File: config.mk
export PLATFORM = asap7
export DESIGN_NAME = avalon_bus_arbiter
export DESIGN_NICKNAME = d
export VERILOG_FILES = /design/src/rtl/avalon_bus_arbiter_pkg.sv /design/src/rtl/avalon_bus_arbiter_rr_pick2.sv /design/src/rtl/avalon_bus_arbiter.sv
export SDC_FILE = /design/constraint.sdc
export NUM_CORES = 1
export LEC_CHECK = 0
export ABC_AREA = 0
export BUFFER_PORTS_ARGS = -buffer_cell BUFx2_ASAP7_75t_R
export CAP_MARGIN = 0
export CORE_MARGIN = 0.75
export CORE_UTILIZATION = 25
export CORNER = BC
export CTS_BUF_LIST = BUFx4_ASAP7_75t_R BUFx8_ASAP7_75t_R BUFx16f_ASAP7_75t_R
export DETAILED_ROUTE_END_ITERATION = 6
export GPL_ROUTABILITY_DRIVEN = 0
export PLACE_DENSITY = 0.5
export SYNTH_ARGS = -nofsm -noshare
export SYNTH_HDL_FRONTEND = slang
export SYNTH_SLANG_ARGS = --single-unit
File: constraint.sdc
# times in ps, capacitances in fF
create_clock -name Clock -period 160 [get_ports Clock]
set_input_delay 8 -clock Clock [delete_from_list [all_inputs] [get_ports Clock]]
set_output_delay 8 -clock Clock [all_outputs]
set_load 1 [all_outputs]
File: src/rtl/avalon_bus_arbiter_pkg.sv
// Shared types and constants for the two-master Avalon bus arbiter.
package bus_arb_pkg;

  typedef enum logic {
    IDLE = 1'b0,
    BUSY = 1'b1
  } arb_state_t;

  typedef logic master_id_t;

  // Device field codes carried in Addr[15:12]
  localparam logic [3:0]  DEV_MEM          = 4'h0;
  localparam logic [3:0]  DEV_FP           = 4'h1;
  localparam logic [15:0] ERR_DATA_DEFAULT = 16'hDEAD;

endpackage

File: src/rtl/avalon_bus_arbiter_rr_pick2.sv
// Two-way round-robin pick: sole requester wins, a tie goes to the master
// that did not own the last completed transaction.
module rr_pick2
  import bus_arb_pkg::*;
(
  input  logic [1:0] req,
  input  master_id_t last_grant,
  output logic       grant_valid,
  output master_id_t grant_id
);

  always_comb begin
    grant_valid = |req;
    grant_id    = 1'b0;
    case (req)
      2'b10:   grant_id = 1'b1;
      2'b11:   grant_id = ~last_grant;
      default: grant_id = 1'b0;
    endcase
  end

endmodule

File: src/rtl/avalon_bus_arbiter.sv
// Two-master round-robin arbiter for the 16-bit Avalon data bus; one whole
// transaction per grant. Optional slave watchdog under BUS_ARB_TIMEOUT_EN.
module avalon_bus_arbiter
  import bus_arb_pkg::*;
#(
  parameter int unsigned TIMEOUT_CYCLES = 16,
  parameter logic [15:0] ERR_DATA       = ERR_DATA_DEFAULT
) (
  input  logic        Clock,
  input  logic        Reset,
  input  logic        M0_Read,
  input  logic        M0_Write,
  input  logic [15:0] M0_Addr,
  input  logic [15:0] M0_WrData,
  output logic [15:0] M0_RdData,
  output logic        M0_Waitreq,
  input  logic        M1_Read,
  input  logic        M1_Write,
  input  logic [15:0] M1_Addr,
  input  logic [15:0] M1_WrData,
  output logic [15:0] M1_RdData,
  output logic        M1_Waitreq,
  output logic        S_Read,
  output logic        S_Write,
  output logic [15:0] S_Addr,
  output logic [15:0] S_WrData,
  input  logic [15:0] S_RdData,
  input  logic        S_Waitreq,
  output logic        GrantId,
  output logic        BusErr
);

  arb_state_t  state, state_nx;
  master_id_t  grant_id, last_grant, pick_id;
  logic        pick_valid, take, done, abort;
  logic        lat_read, lat_write;
  logic [15:0] lat_addr, lat_wrdata;
  logic [15:0] hold0, hold1, done_data;
  logic        win_read, win_write;
  logic [15:0] win_addr, win_wrdata;

  rr_pick2 u_pick (
    .req         ({M1_Read | M1_Write, M0_Read | M0_Write}),
    .last_grant  (last_grant),
    .grant_valid (pick_valid),
    .grant_id    (pick_id)
  );

  assign win_read   = pick_id ? M1_Read   : M0_Read;
  assign win_write  = pick_id ? M1_Write  : M0_Write;
  assign win_addr   = pick_id ? M1_Addr   : M0_Addr;
  assign win_wrdata = pick_id ? M1_WrData : M0_WrData;
  assign take       = (state == IDLE) && pick_valid;

`ifdef BUS_ARB_TIMEOUT_EN
  localparam int CW = $clog2(TIMEOUT_CYCLES + 1);
  logic [CW-1:0] tcnt;

  // Counts stalled BUSY cycles; any other cycle (including IDLE) clears it
  always_ff @(posedge Clock) begin
    if (Reset || state != BUSY || !S_Waitreq) tcnt <= '0;
    else                                      tcnt <= tcnt + CW'(1);
  end

  assign abort     = (state == BUSY) && S_Waitreq && (tcnt == CW'(TIMEOUT_CYCLES - 1));
  assign done_data = abort ? ERR_DATA : S_RdData;
  logic unused_cfg;
  assign unused_cfg = ^{DEV_MEM, DEV_FP};
`else
  assign abort     = 1'b0;
  assign done_data = S_RdData;
  logic unused_cfg;
  assign unused_cfg = ^{DEV_MEM, DEV_FP, ERR_DATA, 32'(TIMEOUT_CYCLES)};
`endif

  assign done    = (state == BUSY) && (!S_Waitreq || abort);
  assign BusErr  = abort;
  assign GrantId = grant_id;
  assign S_Addr  = lat_addr;
  assign S_WrData = lat_wrdata;

  always_ff @(posedge Clock) begin
    if (Reset) begin
      state      <= IDLE;
      grant_id   <= 1'b0;
      last_grant <= 1'b1;
      lat_read   <= 1'b0;
      lat_write  <= 1'b0;
      lat_addr   <= '0;
      lat_wrdata <= '0;
      hold0      <= '0;
      hold1      <= '0;
    end else begin
      state <= state_nx;
      if (take) begin
        grant_id   <= pick_id;
        lat_write  <= win_write;
        lat_read   <= win_read & ~win_write;
        lat_addr   <= win_addr;
        lat_wrdata <= win_wrdata;
      end
      if (done) begin
        last_grant <= grant_id;
        if (grant_id == 1'b0) hold0 <= done_data;
        else                  hold1 <= done_data;
      end
    end
  end

  // Completing master sees slave data combinationally; the other holds its last value
  always_comb begin
    state_nx   = state;
    S_Read     = 1'b0;
    S_Write    = 1'b0;
    M0_Waitreq = 1'b1;
    M1_Waitreq = 1'b1;
    M0_RdData  = hold0;
    M1_RdData  = hold1;
    case (state)
      IDLE: if (pick_valid) state_nx = BUSY;
      BUSY: begin
        S_Read  = lat_read;
        S_Write = lat_write;
        if (done) begin
          state_nx = IDLE;
          if (grant_id == 1'b0) begin
            M0_Waitreq = 1'b0;
            M0_RdData  = done_data;
          end else begin
            M1_Waitreq = 1'b0;
            M1_RdData  = done_data;
          end
        end
      end
      default: state_nx = IDLE;
    endcase
  end

endmodule

==> metrics.md, run 1 <==
| Metric | Value |
|---|---|
| Die Area | `~250 um^2` |
| DRT Pass-1 Iters | `4` |
| Fraction of layout cells with a size suffix above 1 | `0.669` |
| Synth Register Bits | `69` |
| Reg2Reg Depth | `7` |
| Layout Nets | `between 800 and 900` |
| Power density cells | `~21,000 nW/um^2` |
| Max Cap Viol | `0` |
| Worst EP required | `about 150 ps` |
| Syn Area/Cell | `0.127 um^2` |
| Crit. Startpoint | `state$_SDFF_PP0_` |
| Core ar. | `between 200 and 250 um^2` |
| Leak pwr | `55.6 nW` |
| CTS Buffer Depth | `2` |
| Unrepaired setup endpoints after global routing | `yes` |
| Hold_sp | `S_RdData[2]` |
| Post-Syn Area | `51.9 um^2` |
| Initial DRC count | `110` |
| CTS tree | `built` |
| Global-route wire length before repair | `about 2200 um` |
| Ports | `about 160` |
| Critical path class | `register to output pin` |
| Wire length per cell | `1.73 um` |
| Antenna cells | `0` |
| Critical path endpoint category | `output pin` |
| Reg area | `approximately 20 um^2` |
| Vias | `4,827` |
| Die height | `15.9 um` |
| Final core utilization | `0.402` |
| Top fanout value on the critical path | `8` |
| Total power after layout | `1.76 mW` |
| Post-layout min period | `roughly 200 ps` |
| H-tree depth | `3` |
| Synth cell types | `23` |
| Remaining Overflow, GRT | `0` |
| Hold crit path type | `input port to register` |
| Period utilization | `1.23` |
| Worst path bufs/invs | `2` |
| Clock Root Buffer | `BUFx4` |
| Post-DRT Antenna Nets | `0` |
| Vias/cell | `approximately 5.7` |
| Flop2flop setup slack | `-11 ps` |
| R2R Path End | `S_WrData[4]$_SDFFE_PP0P_` |
| Fill count | `965` |
| Hold path endpoint | `hold1[2]$_SDFF_PP0_` |
| Largest net degree at the start of global routing | `37` |
| Mapped Nets | `approximately 490` |
| DRC Markers | `0` |
| Peak supply drop | `between 4000 and 5000 uV` |
| Min setup slack post-route | `-36.8 ps` |
| Status | `finished with violations` |
| Fmax | `5080 MHz` |
| Final hold viol count | `0` |
| Routed WL | `1460 um` |
| Slowest CP cell | `DFFHQNx1` |
| Rel. slew slack | `0.753` |
| Initial Util | `0.252` |
| Slew Viols, Final | `0` |
| Area of the multi-input gates | `between 20 and 30 um^2` |
| Worst slew pin tran | `between 70 and 80 ps` |
| Clock Skew | `roughly 2.5 ps` |
| Critical path arrival | `roughly 190 ps` |
| Commonest cells after routing, fill and taps aside | `272 x BUFx2, 69 x DFFHQNx1, 57 x BUFx3` |
| Total Neg Setup Slack | `-1371 ps` |
| Skew-Pair Late Insertion Delay | `about 46 ps` |
| Clk pin slew, worst setup/hold paths | `17 ps` |
| DP HPWL | `~900 um` |
| CP max stage delay | `between 30 and 40 ps` |
| PortBufs | `155` |
| Min Hold Slack | `between 4 and 5 ps` |
| Startpoint types | `register` |
| Die X | `between 15 and 20 um` |
| Crit path max-delay family | `simple AND/OR/NAND/NOR gates` |
| Seq/Total Area, Yosys | `0.388` |
| Total CTS buffers | `9` |
| Cell Rows | `53` |
| Hold Path Depth | `4` |
| Commonest non-fill, non-tap cell in the layout | `BUFx2` |
| Final setup violation count | `74` |
| Placed Instance Area | `~65 um^2` |
| Area growth syn-to-layout | `59.4%` |
| Sinks on Clock Net | `69` |
| All-layer global routing usage | `0.0672` |
| Cells after Synth | `407` |
| Failing checks | `negative setup slack` |
| YS warnings | `1` |
| R2r startpoint | `state$_SDFF_PP0_` |
| Design Area, Final | `between 80 and 90 um^2` |
| Vias in the first global route | `4,682` |
| Worst path cell trace | `OR3x2, BUFx6f, NAND2x2, OA21x2, BUFx3` |
flip-flops by register name, indices dropped and copies added, names as in the netlist:
register    count
last_grant      1
S_Addr         16
S_WrData       16
lat_read        1
hold1          16
hold0          16
GrantId         1
state           1
lat_write       1
cells by family after synthesis:
kind of cell	synth area share
compound gates	0.179
buf+inv	0.0964
flops	0.388
other cells	0.000843
simple gates	0.336
synth_stat cells:
cell type,n,area [um^2]
OAI21x1,1,0.117
AOI211x1,3,0.525
BUFx4f,2,0.233
DFFHQNx1,69,20.1
NOR2x2,1,0.146
BUFx3,2,0.175
OA21x2,34,3.47
INVx1,39,1.71
AO21x1,2,0.175
NOR2x1,20,1.75
AND3x1,48,4.20
AO32x1,1,0.117
TIELOx1,1,0.0437
BUFx6f,7,1.02
BUFx2,22,1.60
AND2x2,37,3.24
AO221x1,32,4.67
OR2x2,19,1.66
OA211x2,2,0.233
NAND2x1,49,4.29
AND2x4,14,2.04
OR3x1,1,0.0875
BUFx12f,1,0.262
tightest hold or removal path, stage by stage:
cell,delay (ps)
BUFx2,11
BUFx2,13
OA21x2,17
AND2x2,13
cell type report:
type,count,area share
multi-input cells,266,0.341
clock buffers,12,0.0157
inverters,39,0.0210
tie cells,1,0.000529
clock inverters,4,0.00335
well taps,106,0.0374
repair buffers,350,0.338
flip-flops and latches,69,0.243
metrics by stage:
stage          std cells  worst slack [ps]
2_1_floorplan        407             -1.99
3_3_place_gp         654              10.9
3_5_place_dp         654              8.22
4_1_cts              818             -39.8
5_1_grt              847             -45.4
6_report             847             -36.8
layer usage:
metal / part of all wire / track usage / wire, um / vias up
M1: - / - / - / 2005
M2: 0.38 / 0.140 / 559 / 2450
M3: 0.47 / 0.130 / 681 / 294
M4: 0.11 / 0.0356 / 167 / 78
M5: 0.038 / 0.0245 / 55 / 0
M6: 0 / 0 / 0 / 0
M7: 0 / 0 / 0 / -
repair_timing:
action / in CTS / in global routing
cloned: 2 / 10
pin swaps: 10 / 12
hold buffers: 134 / 1
hold endpoints to repair: 66 / 1
setup endpoints to repair: 35 / 63
resized for setup: 34 / 33
setup buffers: 12 / 19
worst max path at each step:
stage	slack, ps	to	cells after the start
final	-37	M1_RdData[7]	5
after global routing	-45	M0_RdData[0]	6
after CTS	-40	M0_RdData[5]	6
after detailed placement	8	M0_RdData[14]	6
after global placement	11	S_WrData[8]$_SDFFE_PP0P_	5
after floorplan	-2	hold1[13]$_SDFF_PP0_	7
report_power, final:
part           switching, mW  total [mW]  leakage [nW]  internal (mW)
Combinational          0.224       0.572          43.3          0.348
Sequential            0.0326       0.744          11.1          0.711
Clock                  0.241       0.444          1.17          0.203
Power figures use the tool's default switching activity.
==> inputs of run 2 (changes only) <==
--- a/config.mk
+++ b/config.mk
@@ -9,12 +9,12 @@
 export BUFFER_PORTS_ARGS = -buffer_cell BUFx2_ASAP7_75t_R
 export CAP_MARGIN = 0
 export CORE_MARGIN = 0.75
-export CORE_UTILIZATION = 25
+export CORE_UTILIZATION = 45
 export CORNER = BC
 export CTS_BUF_LIST = BUFx4_ASAP7_75t_R BUFx8_ASAP7_75t_R BUFx16f_ASAP7_75t_R
 export DETAILED_ROUTE_END_ITERATION = 6
 export GPL_ROUTABILITY_DRIVEN = 0
-export PLACE_DENSITY = 0.5
+export PLACE_DENSITY = 0.78
 export SYNTH_ARGS = -nofsm -noshare
 export SYNTH_HDL_FRONTEND = slang
 export SYNTH_SLANG_ARGS = --single-unit
==> run 2 against run 1 <==
- the run still ends with negative setup slack unresolved
- sequential power hardly changed
- hold slack worse by 3.3 ps
- critical path depth stayed put
- cell count is 7.2% lower
- non-clock buffer count is 32 lower
- register-to-register slack worse by 4 ps
- wire length is 5.3% lower
- largest power group unchanged
- sequential share of layout area is 1.0 points higher
- clock power is 24% higher
==> metrics.md, run 2 (same netlist as run 1, synthesis figures left out) <==
| Metric | Value |
|---|---|
| Status | `finished with violations` |
| Failing checks | `negative setup slack` |
| Leak pwr | `52.2 nW (-6.1%)` |
| Layout Nets | `790 (-4.0%)` |
| Power density cells | `22,900 nW/um^2 (+7.8%)` |
| Hold_sp | `S_RdData[12]` |
| Post-layout min period | `197 ps (+0.424 ps)` |
| Total Neg Setup Slack | `-1427 ps (-55.9 ps)` |
| R2R Path End | `S_Addr[10]$_SDFFE_PP0P_` |
| Core ar. | `113 um^2 (-45%)` |
| Critical path class | `register to output pin` |
| Sinks on Clock Net | `69 (unchanged)` |
| Final setup violation count | `69 (-6.8%)` |
| Top fanout value on the critical path | `6 (-2)` |
| Unrepaired setup endpoints after global routing | `yes` |
| Die height | `12.2 um (-23%)` |
| CTS Buffer Depth | `2 (unchanged)` |
| Commonest cells after routing, fill and taps aside | `276 x BUFx2, 69 x DFFHQNx1, 48 x AND3x1` |
| Critical path endpoint category | `output pin` |
| Area growth syn-to-layout | `52.8%` |
| All-layer global routing usage | `0.110 (+0.0426)` |
| Layout Cells excl Fill | `786 (-7.2%)` |
| DRC Markers | `0 (unchanged)` |
| Max Cap Viol | `0 (unchanged)` |
| Peak supply drop | `10,200 uV (+130%)` |
| Vias | `4,895 (+1.4%)` |
| DRT M2 WL | `471 um (-16%)` |
| Worst EP required | `152 ps (about the same)` |
| Largest net degree at the start of global routing | `34 (-8.1%)` |
| Ports | `157 (unchanged)` |
| M3 wire length | `677 um (-0.59%)` |
| Flop2flop setup slack | `-15 ps (-4 ps)` |
| Initial DRC count | `105 (-4.5%)` |
| Cell Rows | `39 (-26%)` |
| Commonest non-fill, non-tap cell in the layout | `BUFx2` |
| Global-route wire length before repair | `2190 um (+1.5%)` |
| CP max stage delay | `42 ps (+2 ps)` |
| Startpoint types | `register` |
| Die X | `12.2 um (-23%)` |
| Remaining Overflow, GRT | `0 (unchanged)` |
| M4 wire length | `186 um (+11%)` |
| DRT Pass-1 Iters | `4 (unchanged)` |
| Hold crit path type | `input port to register` |
| Antenna cells | `0 (unchanged)` |
| R2r startpoint | `state$_SDFF_PP0_` |
| Total power after layout | `1.82 mW (+3.4%)` |
| Total CTS buffers | `9 (unchanged)` |
| PortBufs | `155 (unchanged)` |
| Vias/cell | `6.23 (+9.3%)` |
| Critical path arrival | `189 ps (about the same)` |
| Min Hold Slack | `1.50 ps (-3.34 ps)` |
| Clock Root Buffer | `BUFx4` |
| Wire length per cell | `1.76 um (+2.0%)` |
| Fraction of layout cells with a size suffix above 1 | `0.640 (-0.0295)` |
| Reg2Reg Depth | `8 (+1)` |
| Hold Path Depth | `4 (unchanged)` |
| Pre-CTS setup slack | `5.99 ps (-2.23 ps)` |
| Vias in the first global route | `4,897 (+4.6%)` |
| Skew-Pair Late Insertion Delay | `46 ps (about the same)` |
| Routed WL | `1390 um (-5.3%)` |
| Placed cells | `620 (-5.2%)` |
| Worst path cell trace | `OR3x2, BUFx6f, NAND2x1, OA21x2, BUFx2` |
| Initial Util | `0.461 (+0.208)` |
| Min setup slack post-route | `-37.3 ps (-0.424 ps)` |
| Period utilization | `1.23 (+0.00265)` |
| Slew Viols, Final | `0 (unchanged)` |
| Rel. slew slack | `0.830 (+0.0773)` |
| Clock Skew | `2.80 ps (+0.264 ps)` |
| Clk pin slew, worst setup/hold paths | `19 ps (+2 ps)` |
| CTS tree | `built` |
| H-tree depth | `3 (unchanged)` |
| Hold path endpoint | `hold1[12]$_SDFF_PP0_` |
| Fmax | `5070 MHz (-0.21%)` |
| Worst slew pin tran | `54.4 ps (-24.7 ps)` |
| Final hold viol count | `0 (unchanged)` |
| Die Area | `150 um^2 (-41%)` |
| Post-DRT Antenna Nets | `0 (unchanged)` |
| Slowest CP cell | `DFFHQNx1` |
| DP HPWL | `808 um (-13%)` |
run 2: cell count changes in the layout (fill, tap and decap cells not counted), moves of 4 or more:
cell	before	now
BUFx2	272	276
BUFx3	57	20
NAND2x2	16	6
NAND2x1	33	43
run 2: cell type report:
cell class,count,area (um^2)
multi-input combinational,265,27.4
clock buffer,11,1.56
inverter,39,1.72
clock inverter,5,0.933
fill,477,33.3
timing repair buffer,318,25.2
sequential,69,20.1
tie,1,0.0437
tap,78,2.27
run 2: worst max path at each step:
stage / startpoint / depth (start not counted) / slack (ps) / end
4_1_cts: state$_SDFF_PP0_ / 6 / -36 / M0_RdData[8]
5_1_grt: state$_SDFF_PP0_ / 6 / -44 / M0_RdData[14]
3_3_place_gp: last_grant$_SDFFE_PP1P_ / 5 / 4 / S_WrData[2]$_SDFFE_PP0P_
6_report: state$_SDFF_PP0_ / 5 / -37 / M1_RdData[6]
3_5_place_dp: last_grant$_SDFFE_PP1P_ / 5 / 6 / S_WrData[2]$_SDFFE_PP0P_
2_1_floorplan: state$_SDFF_PP0_ / 7 / -2 / hold1[13]$_SDFF_PP0_
run 2: metal layers:
layer  vias to the layer above  global-route usage  share of wire
M1                        1937                   -              -
M2                        2464               0.230           0.34
M3                         413               0.223           0.49
M4                          81              0.0495           0.13
M5                           0              0.0332          0.037
M6                           0                   0              0
M7                           -                   0              0
run 2: through the flow:
step | instance area [um^2] | util
finish | 79.3 | 0.704
global placement | 64.0 | 0.569
detailed placement | 64.0 | 0.569
floorplan | 51.9 | -
global route | 79.3 | 0.704
CTS | 77.7 | 0.690
run 2: timing repair:
item	CTS	global route
resized for setup	33	16
hold endpoints to repair	67	2
setup buffers	4	4
endpoints found under the setup margin	34	72
gates cloned	4	6
hold buffers	130	3
pin swaps	10	8
run 2: power breakdown:
group	switching, mW	internal (mW)
clock network	0.279	0.272
logic	0.215	0.310
registers	0.0326	0.710
run 2: worst max-delay path, delay by kind of cell (launching register included):
family	cells	cell delay (ps)
DFF	1	42
and+or+nand+nor	2	45
AOI/OAI and AO/OA	1	19
buffers and inverters	2	35
==> inputs of run 3 (changes only) <==
--- a/config.mk
+++ b/config.mk
@@ -15,6 +15,7 @@
 export DETAILED_ROUTE_END_ITERATION = 6
 export GPL_ROUTABILITY_DRIVEN = 0
 export PLACE_DENSITY = 0.78
+export SKIP_CTS_REPAIR_TIMING = 1
 export SYNTH_ARGS = -nofsm -noshare
 export SYNTH_HDL_FRONTEND = slang
 export SYNTH_SLANG_ARGS = --single-unit
==> run 3 against run 2 <==
- the run ends with negative hold slack, negative setup slack unresolved
- hold slack worse by 2.2 ps
- maximum frequency is 1.1% lower
- power is 0.69% lower
- first-iteration DRC count is 30% higher
- critical endpoint is now M1_RdData[12]
- non-clock buffer count is 9 lower
- register-to-register slack better by 4 ps
- via count is 0.94% lower
- clock power hardly changed
- die area stayed put
==> metrics.md, run 3 (same netlist as run 1, synthesis figures left out) <==
| Metric | Value |
|---|---|
| Status | `finished with violations` |
| Failing checks | `negative hold slack, negative setup slack` |
| Post-DRT Antenna Nets | `0 (unchanged)` |
| Max Cap Viol | `0 (unchanged)` |
| Area growth syn-to-layout | `51.0%` |
| Min Hold Slack | `-0.699 ps (-2.20 ps)` |
| Remaining Overflow, GRT | `0 (unchanged)` |
| Power density cells | `23,100 nW/um^2 (+0.50%)` |
| DRC Markers | `0 (unchanged)` |
| Core ar. | `113 um^2 (unchanged)` |
| Fraction of layout cells with a size suffix above 1 | `0.626 (-0.0141)` |
| Clock Root Buffer | `BUFx4` |
| Die X | `12.2 um (unchanged)` |
| Layout Nets | `782 (-1.0%)` |
| PortBufs | `155 (unchanged)` |
| Clk pin slew, worst setup/hold paths | `19 ps (about the same)` |
| Hold crit path type | `input port to register` |
| Peak supply drop | `10,200 uV (about the same)` |
| Wire length per cell | `1.77 um (+0.23%)` |
| Worst path cell trace | `OR3x2, BUFx10, NAND2x1, OA21x2, BUFx2` |
| Top fanout value on the critical path | `12 (+6)` |
| Post-layout min period | `199 ps (+2.11 ps)` |
| Worst EP required | `152 ps (about the same)` |
| CP max stage delay | `42 ps (about the same)` |
| Final setup violation count | `56 (-19%)` |
| DP HPWL | `808 um (unchanged)` |
| Startpoint types | `register` |
| Final hold viol count | `2 (+2)` |
| All-layer global routing usage | `0.0883 (-0.0214)` |
| Global-route wire length before repair | `1780 um (-19%)` |
| Total CTS buffers | `9 (unchanged)` |
| Initial DRC count | `137 (+30%)` |
| H-tree depth | `3 (unchanged)` |
| Min setup slack post-route | `-39.4 ps (-2.11 ps)` |
| Die height | `12.2 um (unchanged)` |
| M3 wire length | `678 um (+0.15%)` |
| DRT Pass-1 Iters | `4 (unchanged)` |
| Pre-CTS setup slack | `5.99 ps (unchanged)` |
| Die Area | `150 um^2 (unchanged)` |
| Critical path class | `register to output pin` |
| Commonest non-fill, non-tap cell in the layout | `BUFx2` |
| Clock Skew | `2.88 ps (+0.0819 ps)` |
| Placed cells | `620 (unchanged)` |
| Rel. slew slack | `0.834 (+0.00348)` |
| Skew-Pair Late Insertion Delay | `47 ps (about the same)` |
| Vias in the first global route | `4,117 (-16%)` |
| Slowest CP cell | `DFFHQNx1` |
| CTS Buffer Depth | `2 (unchanged)` |
| Unrepaired setup endpoints after global routing | `yes` |
| Vias/cell | `6.23 (about the same)` |
| Cell Rows | `39 (unchanged)` |
| Initial Util | `0.461 (unchanged)` |
| Critical path arrival | `191 ps (+2 ps)` |
| Period utilization | `1.25 (+0.0132)` |
| Sinks on Clock Net | `69 (unchanged)` |
| Commonest cells after routing, fill and taps aside | `267 x BUFx2, 69 x DFFHQNx1, 48 x NAND2x1, 48 x AND3x1` |
| DRT M2 WL | `484 um (+2.8%)` |
| Worst slew pin tran | `53.3 ps (-1.11 ps)` |
| Slew Viols, Final | `0 (unchanged)` |
| M4 wire length | `167 um (-10%)` |
| Largest net degree at the start of global routing | `34 (unchanged)` |
| Leak pwr | `52.4 nW (+0.39%)` |
| Routed WL | `1380 um (-0.79%)` |
| Layout Cells excl Fill | `778 (-1.0%)` |
| Antenna cells | `0 (unchanged)` |
| Hold Path Depth | `4 (unchanged)` |
| Ports | `157 (unchanged)` |
| Reg2Reg Depth | `6 (-2)` |
| Fmax | `5020 MHz (-1.1%)` |
| Critical path endpoint category | `output pin` |
| CTS tree | `built` |
| Vias | `4,849 (-0.94%)` |
==> run 3: cell count changes in the layout (fill, tap and decap cells not counted) <==
cell / before / now
INVx1: 38 / 37
INVx4: 0 / 1
BUFx6f: 18 / 19
NAND2x1: 43 / 48
NAND2x2: 6 / 1
NOR2x1: 17 / 20
BUFx4f: 2 / 0
AND2x4: 14 / 15
BUFx3: 20 / 21
NOR2x2: 4 / 1
BUFx2: 276 / 267
==> run 3: path summary, 6_finish.rpt <==
path	start	endpoint	slack, ps
hold reg to reg	lat_write$_SDFFE_PP0P_	lat_write$_SDFFE_PP0P_	42
setup / recovery	state$_SDFF_PP0_	M1_RdData[12]	-39
setup reg to reg	state$_SDFF_PP0_	S_Addr[15]$_SDFFE_PP0P_	-11
hold / removal	M0_Read	lat_write$_SDFFE_PP0P_	-0.7
==> run 3: area by class of cell <==
type	count	area [um^2]
tap	78	2.27
multi-input combinational	266	27.1
timing repair buffer	309	24.5
clock buffer	11	1.56
clock inverter	5	0.933
inverter	39	1.76
sequential	69	20.1
fill	492	34.2
tie	1	0.0437
==> run 3: critical path, delay by kind of cell, from the launching register on <==
family,cells,cell delay (ps)
and+or+nand+nor,2,43
DFF,1,42
buffers and inverters,2,37
AOI/OAI and AO/OA,1,18
==> run 3: where the power goes <==
part / leakage [nW] / total (mW) / internal (mW) / switching, mW
logic: 39.6 / 0.513 / 0.302 / 0.212
registers: 11.1 / 0.741 / 0.709 / 0.0312
clock network: 1.75 / 0.552 / 0.272 / 0.280
==> run 3: metal layers <==
metal	track usage	share of wire	vias up
M7	0	0	-
M6	0	0	0
M5	0.0332	0.033	0
M4	0.0500	0.12	77
M3	0.163	0.49	374
M2	0.189	0.35	2476
M1	-	-	1922
==> run 3: stage by stage <==
step                setup TNS (ps)  utilization  cell area (um^2)  power [mW]
detailed placement               0        0.569              64.0        1.17
global route                 -1721        0.696              78.3        1.85
finish                       -1372        0.696              78.3        1.81
floorplan                    -21.3            -              51.9        1.05
global placement                 0        0.569              64.0        1.17
CTS                          -1296        0.591              66.5        1.70
